`src/rtl/spi_txn_controller.sv`:
```
// spi_txn_controller
//   Frame sequencer for the serial configuration port. The first byte of a
//   frame is a command (bit7 = read, bits6:0 = start address). Each following
//   byte either writes the register bank at an auto-incrementing address or,
//   for reads, acknowledges one consumed slot and triggers the next read-back.
//
// Ports
//   iclk, rst          : clock, async active-high reset
//   byte_in/byte_valid : deserialized byte + single-cycle strobe
//   frame_end          : end-of-frame pulse, aborts any pending operation
//   rd_data            : bank read data, valid one cycle after reg_re
//   reg_addr/wdata/we/re : register bank access
//   tx_byte/tx_load    : next byte for the POCI serializer
//   busy, err          : not-IDLE flag, sticky error flag
//   frame_bytes        : bytes accepted this frame (saturating)
module spi_txn_controller #(
  parameter int NUM_REGS = 64
) (
  input  logic       iclk,
  input  logic       rst,
  input  logic [7:0] byte_in,
  input  logic       byte_valid,
  input  logic       frame_end,
  input  logic [7:0] rd_data,
  output logic [6:0] reg_addr,
  output logic [7:0] reg_wdata,
  output logic       reg_we,
  output logic       reg_re,
  output logic [7:0] tx_byte,
  output logic       tx_load,
  output logic       busy,
  output logic       err,
  output logic [7:0] frame_bytes
);

  typedef enum logic [2:0] {
    S_IDLE, S_WRITE, S_RD_REQ, S_RD_CAP, S_RD_HOLD
  } state_t;

  localparam logic [7:0] NREGS = 8'(NUM_REGS);

  state_t     state_q, state_d;
  logic [6:0] ptr_q, ptr_d;          // address of the current/next access
  logic [6:0] reg_addr_q, reg_addr_d;
  logic [7:0] reg_wdata_q, reg_wdata_d;
  logic       reg_we_q, reg_we_d;
  logic       reg_re_q, reg_re_d;
  logic [7:0] tx_byte_q, tx_byte_d;
  logic       tx_load_q, tx_load_d;
  logic       busy_q, busy_d;
  logic       err_q, err_d;
  logic [7:0] fb_q, fb_d;

  logic [6:0] ptr_inc;
  logic [7:0] fb_inc;

  function automatic logic in_range(input logic [6:0] a);
    return ({1'b0, a} < NREGS);
  endfunction

  assign ptr_inc = ptr_q + 7'd1;     // wraps 127 -> 0
  assign fb_inc  = (fb_q == 8'hFF) ? fb_q : fb_q + 8'd1;

  always_comb begin
    state_d     = state_q;
    ptr_d       = ptr_q;
    reg_addr_d  = reg_addr_q;
    reg_wdata_d = reg_wdata_q;
    reg_we_d    = 1'b0;
    reg_re_d    = 1'b0;
    tx_byte_d   = tx_byte_q;
    tx_load_d   = 1'b0;
    err_d       = err_q;
    fb_d        = fb_q;

    // frame_end outranks everything, including a coincident byte.
    if (frame_end) begin
      state_d = S_IDLE;
      fb_d    = 8'd0;
    end else begin
      unique case (state_q)
        S_IDLE: if (byte_valid) begin
          ptr_d = byte_in[6:0];
          fb_d  = 8'd1;
          if (byte_in[7]) begin
            state_d    = S_RD_REQ;
            reg_addr_d = byte_in[6:0];
            reg_re_d   = in_range(byte_in[6:0]);
            if (!in_range(byte_in[6:0])) err_d = 1'b1;
          end else begin
            state_d = S_WRITE;
          end
        end
        S_WRITE: if (byte_valid) begin
          reg_addr_d  = ptr_q;
          reg_wdata_d = byte_in;
          reg_we_d    = in_range(ptr_q);
          if (!in_range(ptr_q)) err_d = 1'b1;
          ptr_d = ptr_inc;
          fb_d  = fb_inc;
        end
        S_RD_REQ: begin
          if (byte_valid) err_d = 1'b1;   // overrun: byte dropped
          state_d = S_RD_CAP;
        end
        S_RD_CAP: begin
          if (byte_valid) err_d = 1'b1;   // overrun: byte dropped
          // out-of-range reads still return a slot, filled with zero
          tx_byte_d = in_range(ptr_q) ? rd_data : 8'h00;
          tx_load_d = 1'b1;
          state_d   = S_RD_HOLD;
        end
        S_RD_HOLD: if (byte_valid) begin
          ptr_d      = ptr_inc;
          reg_addr_d = ptr_inc;
          reg_re_d   = in_range(ptr_inc);
          if (!in_range(ptr_inc)) err_d = 1'b1;
          fb_d    = fb_inc;
          state_d = S_RD_REQ;
        end
        default: state_d = S_IDLE;
      endcase
    end

    busy_d = (state_d != S_IDLE);
  end

  always_ff @(posedge iclk or posedge rst) begin
    if (rst) begin
      state_q     <= S_IDLE;
      ptr_q       <= 7'd0;
      reg_addr_q  <= 7'd0;
      reg_wdata_q <= 8'd0;
      reg_we_q    <= 1'b0;
      reg_re_q    <= 1'b0;
      tx_byte_q   <= 8'd0;
      tx_load_q   <= 1'b0;
      busy_q      <= 1'b0;
      err_q       <= 1'b0;
      fb_q        <= 8'd0;
    end else begin
      state_q     <= state_d;
      ptr_q       <= ptr_d;
      reg_addr_q  <= reg_addr_d;
      reg_wdata_q <= reg_wdata_d;
      reg_we_q    <= reg_we_d;
      reg_re_q    <= reg_re_d;
      tx_byte_q   <= tx_byte_d;
      tx_load_q   <= tx_load_d;
      busy_q      <= busy_d;
      err_q       <= err_d;
      fb_q        <= fb_d;
    end
  end

  assign reg_addr    = reg_addr_q;
  assign reg_wdata   = reg_wdata_q;
  assign reg_we      = reg_we_q;
  assign reg_re      = reg_re_q;
  assign tx_byte     = tx_byte_q;
  assign tx_load     = tx_load_q;
  assign busy        = busy_q;
  assign err         = err_q;
  assign frame_bytes = fb_q;

endmodule

```
`config.mk`:
```
export PLATFORM = asap7
export DESIGN_NAME = spi_txn_controller
export DESIGN_NICKNAME = d
export VERILOG_FILES = /design/src/rtl/spi_txn_controller.sv
export SDC_FILE = /design/constraint.sdc
export NUM_CORES = 1
export LEC_CHECK = 0
export ABC_CLOCK_PERIOD_IN_PS = 260
export BUFFER_PORTS_ARGS = -buffer_cell BUFx4_ASAP7_75t_R
export CORE_MARGIN = 1.2
export CORE_UTILIZATION = 58
export CORNER = BC
export CTS_BUF_LIST = BUFx8_ASAP7_75t_R
export DETAILED_ROUTE_END_ITERATION = 7
export GPL_TIMING_DRIVEN = 0
export PLACE_DENSITY = 0.83
export SYNTH_ARGS = -nofsm -noshare
export SYNTH_HDL_FRONTEND = slang
export SYNTH_SLANG_ARGS = --single-unit
```
`constraint.sdc`:
```
# times in ps, capacitances in fF
create_clock -name iclk -period 260 [get_ports iclk]
set_input_delay 52 -clock iclk [delete_from_list [all_inputs] [get_ports iclk]]
set_output_delay 52 -clock iclk [all_outputs]
set_load 1 [all_outputs]
```
==> metrics.cfg, run 1 <==
[outcome]
status=completed

[timing]
finClkSkew_ps=2.03
min_period_ps=203
postLayoutSetupSlackWorst_ps=56.7
max_freq_mhz=4920
slew_headroom_pct=62.3
tns_ps=0
tightest_slew_ps=121
period_share_pct=78.2
hold_viol_final=0
holdWs_ps=34.9
rsz0062_at_grt=false
setup_viol=0
maxSlewViolCount=0

[synth]
synth_area_um2=41.7
ys_types=41
synthCells=301
syn_avg_cell_area_um2=0.138
seq_area_frac_synth_pct=41.9
synth_warnings=1
synth-seq-cells=46

[worst_setup_path]
slowest_stage=DFFASRHQNx1
crit_family=buffers and inverters
crit_chain=BUFx4f > OR4x1 > BUFx2 > BUFx3 > NAND2x1 > OA21x2
criticalPathCategory=reg2reg
crit_buf_inv=3
crit_fanout=10
required_ps=284
critPathCaptureType=flop
cp-start-kind=flop
crit_arrival_ps=227
slowest_delay_ps=59

[global_route]
grt_pass1_vias=2973
grt_usage_pct=8.73
grt_pass1_wl_mm=1.40
grt_start_max_net_pins=47
grt_overflow=0

[placed_design]
numPlacedInstances=460
dpl-instance-area_um2=50.9
io_buffers=54
dp_hpwl_um=620
pre_cts_ws_ps=59.5
gp_congestion=0.556

[die]
chipWidth_um=10.9
initial_core_util_pct=61.0
ios=56
die_y_um=10.9
die-area_um2=118
fp.coreArea_um2=68.2
rows=30

[routing]
antenna_left=0
route.final.wire_length_um=832
wl_per_cell_um=1.77
remaining_drc_errors=0
dr.pass1.iters=4
vias=3180
drt-initial-drc-count=81
vias_per_cell=6.77

[pwr]
peakVddDrop_mv=3.70
p_per_area_nw_per_um2=16300
power_leakage_nw=27.2
p_total_mw=0.852

[clock_network]
cts_buffers=5
clock-sinks=46
cts_tree=done
cts_setup_buffers=0
clk_path_buf_depth=2
cts_resized=0
cts_max_level=2
clk_latency_ps=37
clk_pin_slew_ps=13
cts-root-buf=BUFx8
cts_hold_buf=0

[job]
cap_violations=0

[finish]
final_util_pct=76.8
diodes=0
finalInstanceArea_um2=52.4
final_nets=429
instances_no_fill=470
syn_to_final_growth_pct=25.8
drive_above_1_share_pct=34.4

[min_path]
worst_hold_path_type=in2reg

## cell usage in the layout, fill, tap and decap left out, types with 9 or more instances in the layout
cell type / instances
OA211x2: 12
TIEHIx1: 46
BUFx4: 54
NAND2x1: 18
OA21x2: 14
NOR2x1: 9
DFFASRHQNx1: 46
AO21x1: 22
OR3x1: 9
AO32x1: 9
AND3x1: 19
INVx1: 52
## area by class of cell
class	count	area, µm²
Multi-Input combinational cell	182	19.9
Clock buffer	6	1.05
Inverter	53	2.36
Clock inverter	2	0.102
Tie cell	46	2.01
Sequential cell	46	17.4
Fill cell	360	15.8
Timing Repair Buffer	56	5.86
Tap cell	60	1.75
Buffer	19	1.90
## synth_stat cells, drive strengths merged
library cell   n  share of area [%]
AND2           7                1.5
AO32           9                2.5
XNOR2          1               0.39
OR3            9                1.9
OAI21          7                2.0
AND4           4               0.98
AO21          22                4.6
AO211          2                1.1
OA22           2               0.70
AOI21          7                2.0
OR5            1               0.28
INV           53                5.7
OA31           4                2.1
AO22           5                1.6
NAND2         18                3.8
TIEHI          1               0.11
NOR2           9                1.9
NAND3          1               0.70
OAI22          1               0.35
NOR3           3                1.5
AND3          19                4.0
AND5           2               0.56
OA33           2               0.70
OA211         12                3.4
OR4            6                1.5
BUF           19                4.6
AO31           1               0.56
AOI22          2               0.70
XOR2           1               0.39
AO33           1               0.35
AO221          3                1.1
DFFASRHQN     46                 42
OR2            7                1.5
OA21          14                3.4
## worst paths after layout
kind,from,to,slack [ps],depth (start not counted)
worst min-delay path,byte_in[3],ptr_q[3],35,3
worst min register to register,reg_addr[3],reg_addr[3],39,1
min in group asynchronous,rst,tx_load,48,2
max in group asynchronous,rst,frame_bytes[3],129,4
worst max register to register,state_q[0],reg_wdata[0],57,6
worst max-delay path,state_q[0],reg_wdata[0],57,6
## routing by layer
layer	track usage (%)	wire length [µm]	vias up
M5	3.30	42	0
M2	20.5	310	1686
M6	0	0	0
M3	16.6	386	240
M1	-	-	1215
M7	0	0	-
M4	2.36	93	39
## worst reg2reg max path: cells and delay by family (launching register included)
family / cells / stage delay, ps
AOI/OAI and AO/OA: 1 / 16
buffers and inverters: 3 / 79
and+or+nand+nor: 2 / 36
DFF: 1 / 59
## flip-flops by register name, indices dropped and copies added (netlist names)
name,cells
tx_load,1
tx_byte,8
reg_wdata,8
reg_we,1
state_q,3
reg_re,1
reg_addr,7
err,1
frame_bytes,8
busy,1
ptr_q,7
## where the power goes
group          internal [mW]  switching (mW)  total (mW)
clock network          0.107          0.0864       0.193
registers              0.283          0.0370       0.320
logic                  0.186           0.153       0.339
total                  0.576           0.276       0.852
## kinds of logic (layout without fill, tap and decap cells)
logic type | count (synthesis) | in the layout | synth area share [%]
other | 1 | 46 | 0.105
buffers and inverters | 72 | 136 | 10.2
flip-flops | 46 | 46 | 41.9
AND/OR/NAND/NOR | 86 | 86 | 20.0
AO/OA/AOI/OAI | 94 | 94 | 27.1
XOR/XNOR | 2 | 2 | 0.770
No activity file was read; power rests on OpenSTA's default activity.
==> run 2: changes to the inputs <==
==> config.mk (replaced) <==
export PLATFORM = asap7
export DESIGN_NAME = spi_txn_controller
export DESIGN_NICKNAME = d
export VERILOG_FILES = /design/src/rtl/spi_txn_controller.sv
export SDC_FILE = /design/constraint.sdc
export NUM_CORES = 1
export LEC_CHECK = 0
export ABC_AREA = 1
export ABC_CLOCK_PERIOD_IN_PS = 180
export BUFFER_PORTS_ARGS = -buffer_cell BUFx4_ASAP7_75t_R
export CORE_MARGIN = 1.2
export CORE_UTILIZATION = 53
export CORNER = BC
export CTS_BUF_LIST = BUFx8_ASAP7_75t_R
export DETAILED_ROUTE_END_ITERATION = 7
export GPL_TIMING_DRIVEN = 0
export PLACE_DENSITY = 0.8
export SYNTH_ARGS = -nofsm -noshare
export SYNTH_HDL_FRONTEND = slang
export SYNTH_SLANG_ARGS = --single-unit
==> constraint.sdc (replaced) <==
# times in ps, capacitances in fF
create_clock -name iclk -period 180 [get_ports iclk]
set_input_delay 36 -clock iclk [delete_from_list [all_inputs] [get_ports iclk]]
set_output_delay 36 -clock iclk [all_outputs]
set_load 1 [all_outputs]
==> run 2 against run 1 <==
The flow now finishes with violations (negative setup slack). Non-clock buffer count increased by 31. Utilization is 2.1 points lower. Sequential power up 45%. Sequential cell count unchanged. Setup slack lost 60 ps. Synthesized cell count rose by 1.3%. Fmax up 11%. Register-to-register slack worse by 60 ps. Critical endpoint is now reg_addr[3].
==> metrics.cfg, run 2 <==
[die]
rows=32  ; +6.7%
fp.coreArea_um2=75.6  ; +11%
initial_core_util_pct=54.2  ; -6.8 points
die_y_um=11.2  ; +2.9%
chipWidth_um=11.2  ; +2.9%
die-area_um2=125  ; +6.0%
ios=56  ; unchanged

[outcome]
status=complete, but fails checks
violations=negative setup slack

[placed_design]
io_buffers=54  ; unchanged
pre_cts_ws_ps=-16.4  ; -75.9 ps
gp_congestion=0.533  ; -4.1%
numPlacedInstances=468  ; +1.7%
dp_hpwl_um=586  ; -5.5%

[pwr]
power_leakage_nw=31.4  ; +15%
seqPwrFrac_pct=33.6  ; -4.0 points
switchingPower_mw=0.464  ; +68%
share_comb_of_total_power_pct=46.1  ; +6.3 points
p_total_mw=1.38  ; +62%
internal-power_mw=0.917  ; +59%
p_per_area_nw_per_um2=24500  ; +50%
peakVddDrop_mv=6.76  ; +83%
p_sw_share_pct=33.6  ; +1.2 points
clkPwrFrac_pct=20.3  ; -2.3 points

[clock_network]
cts-root-buf=BUFx8
cts_hold_buf=0  ; unchanged
clk_path_buf_depth=2  ; unchanged
cts_tree=done
clk_pin_slew_ps=14  ; about the same
clock-sinks=46  ; unchanged
cts_buffers=5  ; unchanged
cts_max_level=2  ; unchanged
clk_latency_ps=37  ; about the same

[timing]
rsz0062_at_grt=true
slew_headroom_pct=68.6  ; +6.3 points
period_share_pct=102  ; +24 points
setup_viol=6  ; +6
hold_viol_final=0  ; unchanged
holdWs_ps=19.0  ; -15.9 ps
min_period_ps=184  ; -19.7 ps
max_freq_mhz=5450  ; +11%
finClkSkew_ps=2.28  ; +0.246 ps
tightest_slew_ps=101  ; -20.2 ps
postLayoutSetupSlackWorst_ps=-3.59  ; -60.3 ps
maxSlewViolCount=0  ; unchanged

[routing]
remaining_drc_errors=0  ; unchanged
vias_per_cell=5.93  ; -12%
route.final.wire_length_um=835  ; +0.36%
wl_per_cell_um=1.62  ; -8.4%
antenna_left=0  ; unchanged
dr.pass1.iters=4  ; unchanged
drt-initial-drc-count=62  ; -23%
vias=3056  ; -3.9%

[min_path]
hp-start=byte_in[4]
worst_hold_path_type=in2reg

[finish]
layout_commonest_cell=BUFx4
final_util_pct=74.7  ; -2.1 points
final_cell_mix=BUFx4 (54), INVx1 (51), DFFASRHQNx1 (46), TIEHIx1 (46), NOR2x1 (37)
diodes=0  ; unchanged
instances_no_fill=515  ; +9.6%
drive_above_1_share_pct=37.3  ; +2.9 points
fillers=402  ; +12%
final_nets=470  ; +9.6%
syn_to_final_growth_pct=37.7

[worst_setup_path]
crit_fanout=5  ; -5
criticalPathCategory=reg2reg
cp-start-kind=flop
required_ps=203  ; -80 ps
r2r_start=state_q[0]
critPathCaptureType=flop
startpoint=state_q[0]
crit_arrival_ps=207  ; -20 ps

[synth]
synth_area_um2=41.0  ; -1.6%
synthCells=305  ; +1.3%
synthMostInstantiatedCell=INVx1
synth-seq-cells=46  ; unchanged
seq_area_frac_synth_pct=42.5  ; +0.69 points
async_flop_share_pct=100  ; unchanged
synth_warnings=1  ; unchanged
yosys.area.top_type_share_pct=42.5  ; +0.69 points
yosysTopAreaCell=DFFASRHQNx1
ys_types=33  ; -20%
syn_avg_cell_area_um2=0.134  ; -2.9%
ys.flop_type=DFFASRHQNx1
synth_area_leaders=DFFASRHQNx1 (43%), NOR2x1 (9.4%), AO21x1 (6.0%), INVx1 (5.9%), AOI21x1 (4.8%)
synth_common_cells=INVx1 (55), DFFASRHQNx1 (46), NOR2x1 (44)

[global_route]
grt_start_max_net_pins=47  ; unchanged
grt_pass1_vias=2779  ; -6.5%
grt_overflow=0  ; unchanged
grt_usage_pct=7.95  ; -0.79 points
grt_pass1_wl_mm=1.29  ; -7.4%

[job]
cap_violations=0  ; unchanged

[run 2: cell count changes in the layout (fill, tap and decap cells not counted), moves of 6 or more]
cell     before  now
AO21x1       22   28
AO32x1        9    1
AOI21x1       7   17
BUFx3         6   32
BUFx6f        5   13
INVx2         2   10
NAND2x2       0    8
NOR2x1        9   37
NOR2x2        0   10
OA211x2      12    1
OA21x2       14    5
OR2x2         7    0
OR3x1         9    0
XOR2x2        1    7
[run 2: power by group through the flow]
stage	Sequential, mW	Combinational (mW)	Clock, mW
6_report	0.464	0.637	0.280
5_1_grt	0.468	0.666	0.293
4_1_cts	0.467	0.597	0.284
3_5_place_dp	0.477	0.542	0
3_3_place_gp	0.475	0.537	0
2_1_floorplan	0.472	0.379	0
[run 2: what timing repair did]
action | in CTS | in global routing
setup buffers | 20 | 17
gates resized for setup | 15 | 6
endpoints found under the setup margin | 33 | 23
cloned | 1 | 0
pin swaps | 14 | 10
[run 2: worst paths after layout]
kind | end | slack [ps] | cells after the start
max in group asynchronous | frame_bytes[5] | 92 | 3
min in group asynchronous | reg_we | 25 | 2
worst max-delay path | reg_addr[3] | -4 | 9
worst min register to register | reg_addr[2] | 38 | 1
worst max register to register | reg_addr[3] | -4 | 9
worst min-delay path | reg_wdata[4] | 19 | 2
[run 2: per-layer routing]
layer / wire [µm] / global-route usage (%)
M2: 311 / 17.4
M4: 62 / 2.39
M7: 0 / 0
M3: 429 / 16.6
M6: 0 / 0
M5: 32 / 2.21
[run 2: final cells by class]
class | count | area, µm² | area share [%]
tap | 64 | 1.87 | 3.31
buffer | 12 | 1.39 | 2.45
inverter | 62 | 2.97 | 5.27
clock buffer | 6 | 1.05 | 1.86
tie | 46 | 2.01 | 3.56
sequential | 46 | 17.4 | 30.9
clock inverter | 2 | 0.102 | 0.181
multi-input combinational | 183 | 20.0 | 35.5
timing repair buffer | 94 | 9.59 | 17.0
[run 2: per-stage QoR]
step	cell area [µm²]	TNS, ps
after floorplan	43.3	-18.4
after detailed placement	50.7	-218
final	56.5	-11.3
after global routing	56.5	-67.9
after global placement	50.7	-192
after CTS	54.3	-15.5
[run 2: cell families (layout without fill, tap and decap cells)]
kind of cell	count (synthesis)	after routing	synth area share, %
compound gates	72	72	19.2
simple gates	104	104	25.1
other cells	1	46	0.107
buf+inv	75	176	10.3
flops	46	46	42.5
xor+xnor	7	7	2.74
[run 2: critical path, stage by stage (launching register included)]
cell and delay, ps:
DFFASRHQNx1 43, BUFx6f 17, NAND2x2 16, INVx4 9
NAND2x2 16, NOR2x2 13, NOR2x2 13, INVx2 12
AO21x1 19, NAND2x1 8
==> run 3: changes to the inputs <==
--- a/config.mk
+++ b/config.mk
@@ -15,6 +15,7 @@
 export DETAILED_ROUTE_END_ITERATION = 7
 export GPL_TIMING_DRIVEN = 0
 export PLACE_DENSITY = 0.8
+export REMOVE_ABC_BUFFERS = 1
 export SYNTH_ARGS = -nofsm -noshare
 export SYNTH_HDL_FRONTEND = slang
 export SYNTH_SLANG_ARGS = --single-unit
==> run 3 against run 2 <==
The flow still finishes with violations (negative setup slack). Worst hold slack got worse by 2.8 ps. Design area fell by 3.5%. Combinational power fell by 7.4%. Sequential share of layout area rose by 1.1 points. First-iteration DRC count rose by 31%. Critical path depth did not move. Non-clock buffer count fell by 16. Sequential power rose by 2%. Critical endpoint is now reg_addr[4]. Largest power group unchanged.
==> metrics.cfg, run 3 (synthesis gave the netlist of run 2 again) <==
[outcome]
status=complete, but fails checks
violations=negative setup slack

[worst_setup_path]
critPathCaptureType=flop
r2r_slack_ps=-9  ; -5 ps
slowest_stage=DFFASRHQNx1
startpoint=state_q[1]
crit_arrival_ps=213  ; +6 ps
crit_fanout=5  ; unchanged
crit_chain=NAND2x2 > INVx4 > NAND2x2 > NOR2x2 > NOR2x2 > BUFx6f > BUFx3 > NOR2x1 > AOI21x1
r2r_start=state_q[1]
cp-start-kind=flop
slowest_delay_ps=53  ; +11 ps
required_ps=204  ; about the same
criticalPathCategory=reg2reg

[placed_design]
pre_cts_ws_ps=-73.5  ; -57.1 ps
io_buffers=55  ; +1.9%
gp_congestion=0.540  ; +1.3%
dp_hpwl_um=543  ; -7.3%
numPlacedInstances=456  ; -2.6%

[timing]
maxSlewViolCount=0  ; unchanged
finClkSkew_ps=1.78  ; -0.496 ps
holdWs_ps=16.2  ; -2.79 ps
setup_viol=21  ; +15
period_share_pct=105  ; +2.9 points
slew_headroom_pct=76.3  ; +7.7 points
tightest_slew_ps=76.0  ; -24.6 ps
rsz0062_at_grt=true
min_period_ps=189  ; +5.16 ps
hold_viol_final=0  ; unchanged
postLayoutSetupSlackWorst_ps=-8.75  ; -5.16 ps
max_freq_mhz=5300  ; -2.7%

[clock_network]
cts_max_level=2  ; unchanged
cts_tree=done
cts_hold_buf=0  ; unchanged
cts_buffers=5  ; unchanged
clk_path_buf_depth=2  ; unchanged
clk_pin_slew_ps=12  ; -2 ps
clock-sinks=46  ; unchanged
cts-root-buf=BUFx8
clk_latency_ps=37  ; about the same

[global_route]
grt_pass1_vias=2740  ; -1.4%
grt_overflow=0  ; unchanged
grt_start_max_net_pins=47  ; unchanged
grt_pass1_wl_mm=1.23  ; -4.8%
grt_usage_pct=7.52  ; -0.43 points

[routing]
vias_per_cell=5.91  ; -0.48%
wl_per_cell_um=1.59  ; -2.2%
vias=2941  ; -3.8%
route.final.wire_length_um=790  ; -5.4%
drt-initial-drc-count=81  ; +31%
antenna_left=0  ; unchanged
remaining_drc_errors=0  ; unchanged
dr.pass1.iters=2  ; -2

[finish]
drive_above_1_share_pct=33.2  ; -4.1 points
layout_commonest_cell=BUFx4
final_cell_mix=BUFx4 (55), INVx1 (52), DFFASRHQNx1 (46), TIEHIx1 (46), NOR2x1 (41)
diodes=0  ; unchanged
instances_no_fill=498  ; -3.3%
final_nets=454  ; -3.4%
syn_to_final_growth_pct=33.0

[min_path]
worst_hold_path_type=in2async

[die]
chipWidth_um=11.2  ; unchanged
rows=32  ; unchanged
ios=56  ; unchanged
fp.coreArea_um2=75.6  ; unchanged
die-area_um2=125  ; unchanged
initial_core_util_pct=54.2  ; unchanged
die_y_um=11.2  ; unchanged

[job]
cap_violations=0  ; unchanged

[pwr]
p_total_mw=1.31  ; -5.0%
power_leakage_nw=29.1  ; -7.4%
peakVddDrop_mv=9.29  ; +37%
p_per_area_nw_per_um2=24100  ; -1.6%

==> run 3: changes by cell type in the layout (fill, tap and decap cells not counted), sizes merged <==
| cell | delta |
|---|---|
| BUF | -17 |
==> run 3: worst max-delay path, delay by kind of cell (launching register included) <==
family	cells	cell delay (ps)
and+or+nand+nor	5	71
DFF	1	53
buffers and inverters	3	38
AOI/OAI and AO/OA	1	10
==> run 3: final timing paths <==
| path | end | cells after the start |
|---|---|---|
| worst min register to register | reg_addr[2] | 1 |
| worst max-delay path | reg_addr[4] | 9 |
| worst min-delay path | frame_bytes[1] | 2 |
| max in group asynchronous | ptr_q[6] | 3 |
| worst max register to register | reg_addr[4] | 9 |
| min in group iclk | reg_addr[0] | 3 |
==> run 3: metal layers <==
metal  track usage (%)  up-vias  routed length [µm]
M6                   0        0                   0
M3                15.8      175                 403
M5                2.34        0                  34
M1                   -     1161                   -
M7                   0        -                   0
M2                16.6     1567                 288
M4                1.78       38                  63
==> run 3: repair_timing <==
action | 4_1_cts | 5_1_grt
pin swaps | 13 | 10
setup buffers | 26 | 7
endpoints found under the setup margin | 43 | 33
endpoints found under the hold margin | 0 | 0
resized for setup | 18 | 6
==> run 3: final cells by class <==
cell class / instances / area, µm²
Tie cell: 46 / 2.01
Tap cell: 64 / 1.87
Clock buffer: 5 / 0.875
Multi-Input combinational cell: 183 / 19.8
Inverter: 62 / 2.96
Fill cell: 372 / 21.1
Timing Repair Buffer: 90 / 9.46
Clock inverter: 2 / 0.0875
Sequential cell: 46 / 17.4
==> run 3: metrics by stage <==
stage	instance area, µm²	TNS (ps)	utilization [%]
detailed placement	49.1	-1344	64.9
finish	54.5	-105	72.1
floorplan	41.6	-508	-
CTS	53.2	-103	70.3
global placement	49.1	-1298	64.9
global route	54.5	-196	72.1
==> run 3: power breakdown <==
group | switching [mW] | internal, mW
Sequential | 0.0464 | 0.425
Clock | 0.121 | 0.129
Combinational | 0.278 | 0.313
Total | 0.445 | 0.866
